--- src/rtl/gfx_mem_arbiter.sv ---
// gfx_mem_arbiter: four-port read arbiter in front of a single-port synchronous RAM.
// Define GFX_MEM_ARB_ROUND_ROBIN_EN for round-robin grants; otherwise port 0 has fixed highest priority.
module gfx_mem_arbiter #(
    parameter int ADDRESS_BITS = 16,
    parameter int BITS         = 16
) (
    input  logic                    CLK,
    input  logic                    RST,
    input  logic [ADDRESS_BITS-1:0] spcon_memory_address,
    input  logic [ADDRESS_BITS-1:0] bg0_memory_address,
    input  logic [ADDRESS_BITS-1:0] bg1_memory_address,
    input  logic [ADDRESS_BITS-1:0] ov_memory_address,
    input  logic                    spcon_rvalid,
    input  logic                    bg0_rvalid,
    input  logic                    bg1_rvalid,
    input  logic                    ov_rvalid,
    output logic [BITS-1:0]         spcon_memory_data,
    output logic [BITS-1:0]         bg0_memory_data,
    output logic [BITS-1:0]         bg1_memory_data,
    output logic [BITS-1:0]         ov_memory_data,
    output logic                    spcon_rready,
    output logic                    bg0_rready,
    output logic                    bg1_rready,
    output logic                    ov_rready,
    output logic [ADDRESS_BITS-1:0] mem_address,
    output logic                    mem_rd,
    input  logic [BITS-1:0]         mem_data,
    output logic                    busy
);
    typedef enum logic [1:0] {IDLE, READ, CAPTURE, DONE} state_t;

    state_t                  r_state;
    state_t                  w_nextState;
    logic [1:0]              r_grant;
    logic [ADDRESS_BITS-1:0] r_addr;
    logic [BITS-1:0]         r_data [4];
    logic [3:0]              w_rvalid;
    logic [ADDRESS_BITS-1:0] w_portAddr [4];
    logic                    w_anyReq;
    logic [1:0]              w_grantSel;
    logic [3:0]              w_rready;

    assign w_rvalid      = {ov_rvalid, bg1_rvalid, bg0_rvalid, spcon_rvalid};
    assign w_portAddr[0] = spcon_memory_address;
    assign w_portAddr[1] = bg0_memory_address;
    assign w_portAddr[2] = bg1_memory_address;
    assign w_portAddr[3] = ov_memory_address;
    assign w_anyReq      = |w_rvalid;

`ifdef GFX_MEM_ARB_ROUND_ROBIN_EN
    logic [1:0] r_lastServed;

    // Scan downward so the nearest requester after the last-served port wins.
    always_comb begin
        w_grantSel = r_lastServed;
        for (int k = 4; k >= 1; k--) begin
            if (w_rvalid[2'(int'(r_lastServed) + k)]) begin
                w_grantSel = 2'(int'(r_lastServed) + k);
            end
        end
    end

    always_ff @(posedge CLK or posedge RST) begin
        if (RST) begin
            r_lastServed <= 2'd3;
        end else if (r_state == IDLE && w_anyReq) begin
            r_lastServed <= w_grantSel;
        end
    end
`else
    always_comb begin
        w_grantSel = 2'd0;
        for (int k = 3; k >= 0; k--) begin
            if (w_rvalid[k]) begin
                w_grantSel = 2'(k);
            end
        end
    end
`endif

    // Address is latched with the grant so requester changes mid-transaction are ignored.
    always_ff @(posedge CLK or posedge RST) begin
        if (RST) begin
            r_state <= IDLE;
            r_grant <= 2'd0;
            r_addr  <= '0;
        end else begin
            r_state <= w_nextState;
            if (r_state == IDLE && w_anyReq) begin
                r_grant <= w_grantSel;
                r_addr  <= w_portAddr[w_grantSel];
            end
        end
    end

    always_ff @(posedge CLK or posedge RST) begin
        if (RST) begin
            for (int p = 0; p < 4; p++) begin
                r_data[p] <= '0;
            end
        end else if (r_state == CAPTURE) begin
            r_data[r_grant] <= mem_data;
        end
    end

    always_comb begin
        w_nextState = r_state;
        mem_rd      = 1'b0;
        mem_address = '0;
        w_rready    = 4'b0000;
        busy        = 1'b1;
        case (r_state)
            IDLE: begin
                busy = 1'b0;
                if (w_anyReq) begin
                    w_nextState = READ;
                end
            end
            READ: begin
                mem_rd      = 1'b1;
                mem_address = r_addr;
                w_nextState = CAPTURE;
            end
            CAPTURE: begin
                w_nextState = DONE;
            end
            DONE: begin
                w_rready[r_grant] = 1'b1;
                w_nextState       = IDLE;
            end
            default: begin
                w_nextState = IDLE;
            end
        endcase
    end

    assign spcon_rready      = w_rready[0];
    assign bg0_rready        = w_rready[1];
    assign bg1_rready        = w_rready[2];
    assign ov_rready         = w_rready[3];
    assign spcon_memory_data = r_data[0];
    assign bg0_memory_data   = r_data[1];
    assign bg1_memory_data   = r_data[2];
    assign ov_memory_data    = r_data[3];
endmodule

--- config.mk ---
export PLATFORM = ihp-sg13g2
export DESIGN_NAME = gfx_mem_arbiter
export DESIGN_NICKNAME = d
export VERILOG_FILES = /design/src/rtl/gfx_mem_arbiter.sv
export SDC_FILE = /design/constraint.sdc
export NUM_CORES = 1
export LEC_CHECK = 0
export BUFFER_PORTS_ARGS = -buffer_cell sg13g2_buf_2
export CAP_MARGIN = 20
export CORE_UTILIZATION = 37
export DETAILED_ROUTE_END_ITERATION = 8
export GPL_TIMING_DRIVEN = 1
export PLACE_DENSITY = 0.62
export SKIP_LAST_GASP = 1
export SYNTH_ARGS = -nofsm -noshare
export SYNTH_HDL_FRONTEND = slang
export SYNTH_SLANG_ARGS = --single-unit
--- constraint.sdc ---
create_clock -name CLK -period 6.8 [get_ports CLK]
set_clock_uncertainty 0.05 [all_clocks]
set_input_delay 1.36 -clock CLK [delete_from_list [all_inputs] [get_ports CLK]]
set_output_delay 1.36 -clock CLK [all_outputs]
set_load 0.01 [all_outputs]
==> results of run 1 <==
## cell usage after synthesis (2+ instances only)
library cell,n,area (µm²)
a21o_1,15,191
a21oi_1,33,299
a22oi_1,17,184
and2_1,16,145
buf_1,9,65.3
buf_2,7,63.5
buf_8,4,94.3
dfrbpq_1,84,4120
inv_1,20,109
mux2_1,64,1160
nand2_1,2,14.5
nand2b_1,17,154
nor2_1,20,145
nor2b_1,16,145
nor2b_2,2,25.4
nor3_1,3,27.2
nor3_2,3,49.0
o21ai_1,17,154
or2_1,2,18.1
## registers in the layout, indices dropped and copies added, names as in the netlist
name	cells
r_grant	2
ov_memory_data	16
bg1_memory_data	16
r_state	2
r_addr	16
spcon_memory_data	16
bg0_memory_data	16
## power breakdown
part	switching [mW]	total [mW]	internal, mW
clock	0.156	0.514	0.357
combinational	0.261	0.578	0.318
sequential	0.0956	1.10	1.01
total	0.512	2.20	1.68
## kinds of logic (layout without fill, tap and decap cells)
| family | after synthesis | after routing | share of synthesized area (%) |
|---|---|---|---|
| simple gates | 87 | 87 | 10.8 |
| flops | 84 | 84 | 56.5 |
| compound gates | 83 | 83 | 11.6 |
| mux | 64 | 64 | 15.9 |
| buf+inv | 42 | 260 | 4.91 |
| xor+xnor | 1 | 1 | 0.199 |
## cell type report
class	instances	area [µm²]
Multi-Input combinational cell	235	2810
Inverter	21	120
Timing Repair Buffer	210	1830
Fill cell	1069	9320
Clock buffer	17	749
Clock inverter	12	65.3
Sequential cell	84	4120
## worst register-to-register path, stage by stage (launching register included)
cell and delay (ps):
dfrbpq_1 270, nand2_2 120, nor3_2 140, buf_1 260, buf_1 300, mux2_1 230
## path summary, 6_finish.rpt
kind                       slack, ps                   end  depth (start not counted)
max in group asynchronous       4180    bg1_memory_data[9]                          7
hold reg to reg                  250            r_addr[10]                          2
min in group asynchronous       1330     ov_memory_data[1]                          2
setup reg to reg                5320  spcon_memory_data[3]                          5
setup / recovery                4090        mem_address[5]                          6
hold / removal                   250            r_addr[10]                          2
## per-layer routing
layer   global-route usage (%)  share of wire, %  wire (µm)
Metal2                    16.6                46       7860
Metal3                    14.0                53       8960
Metal4                       0              0.98        167
Metal5                       0                 0          0
## cells in the final DEF, fill, tap and decap left out, types with 2 or more instances in the layout
master,netlist,layout
a21o_1,15,15
nor2_1,20,20
nor2b_2,2,2
buf_2,7,171
dfrbpq_1,84,84
a21oi_1,33,33
o21ai_1,17,17
mux2_1,64,64
nand2_1,2,2
buf_16,0,16
nor3_2,3,3
inv_1,20,32
a22oi_1,17,17
or2_1,2,2
nor2b_1,16,16
and2_1,16,16
nand2b_1,17,17
nor3_1,3,3
buf_1,9,39
## through the flow
step / instances / instance area (µm²)
floorplan: 361 / 7280
global placement: 550 / 8880
detailed placement: 550 / 8880
CTS: 579 / 9690
global route: 579 / 9690
finish: 579 / 9690
==> impl_metrics.yaml, run 1 <==
setup_path:
  setup.worst_path.class: "reg2out"
  end_kind: "output port"
  slowest_stage: "dfrbpq_1"
  crit_required_ps: 5390
  critPathBufInv: 4
  worstReg2RegStart: "r_state[1]"
  cp_max_fo: 8
  cp_common_cell: "buf_1"
  arrival_ps: 1300
  slowest_delay_ps: 270
  critPathLaunchType: "register"
  critical-path-top-delay-family: "buffers and inverters"
  startpoint: "r_state[0]"
  cp_cell_sequence: "inv_4, nor2_1, buf_1, buf_1, and2_1, buf_2"
route:
  via_per_inst: 5.66
  drt_iter0_markers: 184
  ant_nets: 0
  vias: 3278
  drc: 0
  routed_wl_um: 17000
  avgRoutedWirePerCell_um: 29.3
  dr.pass1.iters: 4
timing:
  hold_ws_ps: 253
  worstMarginPinSlew_ps: 387
  finalCriticalPeriod_ps: 2710
  fmax_mhz: 369
  setup_tns_ps: 0
  finalHoldViolCount: 0
  rsz0062_at_grt: "false"
  relSlewSlack_pct: 84.6
  finalCritPeriodShare_pct: 39.9
  fanout_violations: 1
  worst_slack_ps: 4090
  slew_viol_final: 0
  setup_violations: 0
placed_design:
  dpl.hpwl_um: 13900
  port_buffers: 171
  gp_congestion: 0.593
  place_ws_ps: 3860
yosys:
  ys_seq_elements: 84
  ys.warnings.count: 1
  syn_nets: 447
  syn_area_um2: 7280
  synth_cell_types: 29
  synth_flop_cell: "dfrbpq_1"
  ys_seq_area_share_pct: 56.5
  syn_avg_cell_area_um2: 20.2
  synthCells: 361
power_and_ir_drop:
  finalPower_mw: 2.20
  vdd_drop_max_uv: 2610
  p_leak_nw: 656
  p_per_area_nw_per_um2: 227
clock_tree:
  cts_tree: "built"
  htree_levels: 4
  post-cts-setup-buffer-count: 0
  root_buffer: "buf_8"
  cts_buffers: 17
  cts_resized: 0
  path_clk_slew_ps: 30
  clock_sinks: 84
  postCtsHoldBufs: 0
  cts_buffer_depth: 2
  clk_latency_ps: 290
finish:
  layout-drive-gt1-share_pct: 33.9
  num_antenna_cells: 0
  post-route-util_pct: 51.0
  syn_to_final_growth_pct: 33.1
  final_nets: 655
die:
  dieHeight_um: 175
  dieArea_um2: 30700
  die_w_um: 175
  initial_core_util_pct: 38.3
  design.core.area_um2: 19000
  ios: 172
  tap_cells: 0
  rows: 36
global_routing:
  grt_usage_pct: 7.62
  overflow: 0
  antenna_found_initial: 0
  grt_pass1_wl_um: 26100
  grt_pass1_vias: 3734
  grt_max_degree: 17
hold_path:
  hold_class: "reg2reg"
  hp-start: "r_addr[10]"
outcome:
  status: "finished with violations"
  failed_checks: "max-fanout violations"
run:
  drv_cap: 0
(Power assumes the default switching activity.)
==> inputs of run 2 (changes only) <==
--- a/config.mk
+++ b/config.mk
@@ -10,7 +10,7 @@
 export CORE_UTILIZATION = 37
 export DETAILED_ROUTE_END_ITERATION = 8
 export GPL_TIMING_DRIVEN = 1
-export PLACE_DENSITY = 0.62
+export PLACE_DENSITY = 0.65
 export SKIP_LAST_GASP = 1
 export SYNTH_ARGS = -nofsm -noshare
 export SYNTH_HDL_FRONTEND = slang
==> constraint.sdc (replaced) <==
create_clock -name CLK -period 2.36 [get_ports CLK]
set_clock_uncertainty 0.05 [all_clocks]
set_input_delay 0.472 -clock CLK [delete_from_list [all_inputs] [get_ports CLK]]
set_output_delay 0.472 -clock CLK [all_outputs]
set_load 0.01 [all_outputs]
==> impl_metrics.yaml, run 2 (synthesis gave the netlist of run 1 again) <==
finish:
  final_common_cell: "buf_2"
  finalInstanceArea_um2: 9740
  final_nets: 661
  num_antenna_cells: 0
  layout-drive-gt1-share_pct: 33.5
  final_cell_mix: "buf_2 (171), dfrbpq_1 (84), mux2_1 (64)"
  syn_to_final_growth_pct: 33.7
die:
  tap_cells: 0
  initial_core_util_pct: 38.3
  dieHeight_um: 175
  rows: 36
  design.core.area_um2: 19000
  dieArea_um2: 30700
  die_w_um: 175
  ios: 172
setup_path:
  critPathLaunchType: "register"
  arrival_ps: 1340
  crit_required_ps: 1840
  end_kind: "output port"
  setup.worst_path.class: "reg2out"
  cp_max_fo: 7
timing:
  relSlewSlack_pct: 82.8
  finalCritPeriodShare_pct: 79.0
  finalCriticalPeriod_ps: 1860
  fmax_mhz: 536
  worstMarginPinSlew_ps: 432
  setup_violations: 0
  finalHoldViolCount: 0
  setup_tns_ps: 0
  rsz0062_at_grt: "false"
  fanout_violations: 1
  slew_viol_final: 0
placed_design:
  gp_congestion: 0.603
  place_area_um2: 8920
  port_buffers: 171
  dpl.hpwl_um: 13700
run:
  drv_cap: 0
route:
  ant_nets: 0
  via_per_inst: 5.51
  routed_wl_um: 16800
  avgRoutedWirePerCell_um: 28.7
  drt_iter0_markers: 118
  drc: 0
  vias: 3225
  dr.pass1.iters: 4
clock_tree:
  clock_sinks: 84
  cts_resized: 0
  path_clk_slew_ps: 30
  root_buffer: "buf_8"
  clk_latency_ps: 290
  cts_buffer_depth: 2
  htree_levels: 4
  postCtsHoldBufs: 0
  cts_buffers: 17
  cts_tree: "built"
  post-cts-setup-buffer-count: 0
power_and_ir_drop:
  p_per_area_nw_per_um2: 649
  vdd_drop_max_uv: 4330
  p_leak_nw: 657
global_routing:
  grt_pass1_wl_um: 25900
  grt_pass1_vias: 3721
  overflow: 0
  grt_max_degree: 17
  antenna_found_initial: 0
  grt_usage_pct: 7.56
hold_path:
  hold_class: "reg2reg"
outcome:
  status: "finished with violations"
  failed_checks: "max-fanout violations"
-- run 2: changes by cell type in the layout (fill, tap and decap cells not counted) --
| cell | delta |
|---|---|
| buf_1 | +6 |
-- run 2: final cells by class --
type	instances	area, µm²
clock buffers	17	749
clock inverters	12	65.3
fillers	1041	9270
inverters	21	120
multi-input cells	235	2810
flip-flops and latches	84	4120
repair buffers	216	1880
-- run 2: worst paths after layout --
path                                 start                 end  slack [ps]  depth (start not counted)
worst min-delay path            r_addr[15]          r_addr[15]         250                          2
worst min register to register  r_addr[15]          r_addr[15]         250                          2
worst max-delay path            r_state[0]      mem_address[1]         500                          6
min in group asynchronous              RST  bg1_memory_data[0]         510                          2
worst max register to register  r_state[1]  bg0_memory_data[6]         900                          4
max in group asynchronous              RST          r_grant[0]        1240                          4
-- run 2: critical path, stage by stage, from the launching register on --
cell and delay (ps):
dfrbpq_1 270, inv_4 50, nor2_1 170, buf_1 180, buf_1 170, and2_1 120
buf_2 90
-- run 2: per-layer routing --
metal	routed length (µm)	part of all wire (%)	vias to the layer above	global-route usage (%)
Metal1	-	-	1756	-
Metal3	8810	53	15	13.9
Metal4	32	0.19	0	0
Metal2	7930	47	1454	16.5
Metal5	0	0	-	0
-- run 2: power by group --
part	switching (mW)	total (mW)	internal, mW
Combinational	0.754	1.67	0.919
Sequential	0.263	3.17	2.90
Clock	0.452	1.48	1.03
Total	1.47	6.32	4.85
-- run 2: stage by stage --
| step | hold WS [ps] | instances | power (mW) | util, % | worst slack, ps |
|---|---|---|---|---|---|
| after detailed placement | 247 | 556 | 4.88 | 46.9 | 725 |
| after global placement | 243 | 556 | 4.86 | 46.9 | 732 |
| final | 252 | 585 | 6.32 | 51.2 | 495 |
| after CTS | 255 | 585 | 6.39 | 51.2 | 460 |
| after global routing | 270 | 585 | 6.63 | 51.2 | 350 |
| after floorplan | 230 | 361 | 4.11 | - | 175 |
==> inputs of run 3 (changes only) <==
==> constraint.sdc (replaced) <==
create_clock -name CLK -period 1.6 [get_ports CLK]
set_clock_uncertainty 0.05 [all_clocks]
set_input_delay 0.32 -clock CLK [delete_from_list [all_inputs] [get_ports CLK]]
set_output_delay 0.32 -clock CLK [all_outputs]
set_load 0.01 [all_outputs]
==> impl_metrics.yaml, run 3 (synthesis gave the netlist of run 1 again) <==
outcome:
  status: "finished with violations"
  failed_checks: "max-fanout violations"
timing:
  fmax_mhz: 675
  finalHoldViolCount: 0
  finalCritPeriodShare_pct: 92.6
  rsz0062_at_grt: "false"
  fanout_violations: 1
  worst_slack_ps: 118
  setup_tns_ps: 0
  hold_ws_ps: 190
  setup_violations: 0
  relSlewSlack_pct: 83.9
  worstMarginPinSlew_ps: 404
  slew_viol_final: 0
  finalCriticalPeriod_ps: 1480
clock_tree:
  cts_tree: "built"
  clk_latency_ps: 290
  cts_buffer_depth: 2
  htree_levels: 4
  cts_buffers: 17
  path_clk_slew_ps: 30
  root_buffer: "buf_8"
  postCtsHoldBufs: 0
  clock_sinks: 84
die:
  dieHeight_um: 175
  dieArea_um2: 30700
  rows: 36
  initial_core_util_pct: 38.3
  ios: 172
  die_w_um: 175
  tap_cells: 0
  design.core.area_um2: 19000
finish:
  nFillCells: 1069
  final_common_cell: "buf_2"
  layout-drive-gt1-share_pct: 34.9
  final_cell_mix: "buf_2 (174), dfrbpq_1 (84), mux2_1 (64)"
  syn_to_final_growth_pct: 35.6
  num_antenna_cells: 0
  finalInstanceArea_um2: 9870
  final_cell_count_no_fill: 591
  final_nets: 667
route:
  routed_wl_um: 17100
  vias: 3267
  avgRoutedWirePerCell_um: 28.9
  drt_iter0_markers: 106
  drc: 0
  via_per_inst: 5.53
  ant_nets: 0
  dr.pass1.iters: 6
setup_path:
  critPathBufInv: 3
  critical-path-top-delay-family: "buffers and inverters"
  cp_cell_sequence: "inv_4, nor2_2, buf_2, and2_1, buf_2"
  cp_common_cell: "buf_2"
  critPathLaunchType: "register"
  setup.worst_path.class: "reg2out"
  end_kind: "output port"
  crit_required_ps: 1230
  slowest_stage: "dfrbpq_1"
  slowest_delay_ps: 270
  cp_max_fo: 8
  arrival_ps: 1110
global_routing:
  antenna_found_initial: 0
  overflow: 0
  grt_max_degree: 17
  grt_pass1_wl_um: 26300
  grt_pass1_vias: 3771
  grt_usage_pct: 7.66
placed_design:
  dpl.hpwl_um: 13800
  dp.cells: 562
  gp_congestion: 0.597
  place_area_um2: 9050
  port_buffers: 171
  place_ws_ps: 294
hold_path:
  hold_class: "in2reg"
power_and_ir_drop:
  p_per_area_nw_per_um2: 954
  p_leak_nw: 647
  vdd_drop_max_uv: 6920
run:
  drv_cap: 0
==> run 3: cell types whose count changed in the layout (fill, tap and decap cells not counted) <==
cell | before | now
buf_1 | 45 | 43
buf_8 | 1 | 6
nor2_1 | 20 | 19
buf_2 | 171 | 174
inv_1 | 32 | 31
nor2_2 | 1 | 2
inv_2 | 0 | 1
==> run 3: worst register-to-register path, stage by stage, from the launching register on <==
cell,delay [ps]
dfrbpq_1,280
nand2_2,120
nor3_2,340
buf_8,200
mux2_1,170
==> run 3: repair_timing <==
item | in CTS | in global routing
gates resized for setup | 1 | 0
setup endpoints to repair | 6 | 0
setup buffers | 0 | 0
==> run 3: per-layer routing <==
| layer | up-vias | global-route usage, % | wire (µm) |
|---|---|---|---|
| Metal5 | - | 0 | 12 |
| Metal4 | 4 | 0.0442 | 94 |
| Metal3 | 33 | 14.5 | 9270 |
| Metal2 | 1465 | 16.1 | 7720 |
| Metal1 | 1765 | - | - |
==> run 3: final timing paths <==
| check | startpoint | to | slack, ps | depth (start not counted) |
|---|---|---|---|---|
| worst max-delay path | r_state[0] | mem_address[2] | 120 | 5 |
| worst min-delay path | mem_data[1] | bg1_memory_data[1] | 190 | 2 |
| worst max register to register | r_state[1] | ov_memory_data[0] | 330 | 4 |
| worst min register to register | r_addr[14] | r_addr[14] | 250 | 2 |
| max in group asynchronous | RST | bg0_memory_data[4] | 780 | 4 |
| min in group asynchronous | RST | bg1_memory_data[1] | 280 | 2 |
==> run 3: report_power, final <==
group	internal [mW]	total [mW]	switching, mW
sequential	4.28	4.67	0.389
combinational	1.41	2.54	1.13
clock	1.52	2.21	0.687
total	7.21	9.42	2.21
==> run 3: through the flow <==
stage / utilization (%) / total power [mW]
3_3_place_gp: 47.6 / 7.23
4_1_cts: 51.9 / 9.51
3_5_place_dp: 47.6 / 7.27
2_1_floorplan: - / 6.06
6_report: 51.9 / 9.42
5_1_grt: 51.9 / 9.90
==> run 3: final cells by class <==
cell class	instances	area [µm²]	share of cell area, %
clock buffer	17	749	7.59
clock inverter	12	65.3	0.662
sequential	84	4120	41.7
timing repair buffer	222	2010	20.3
inverter	21	122	1.23
multi-input combinational	235	2810	28.5
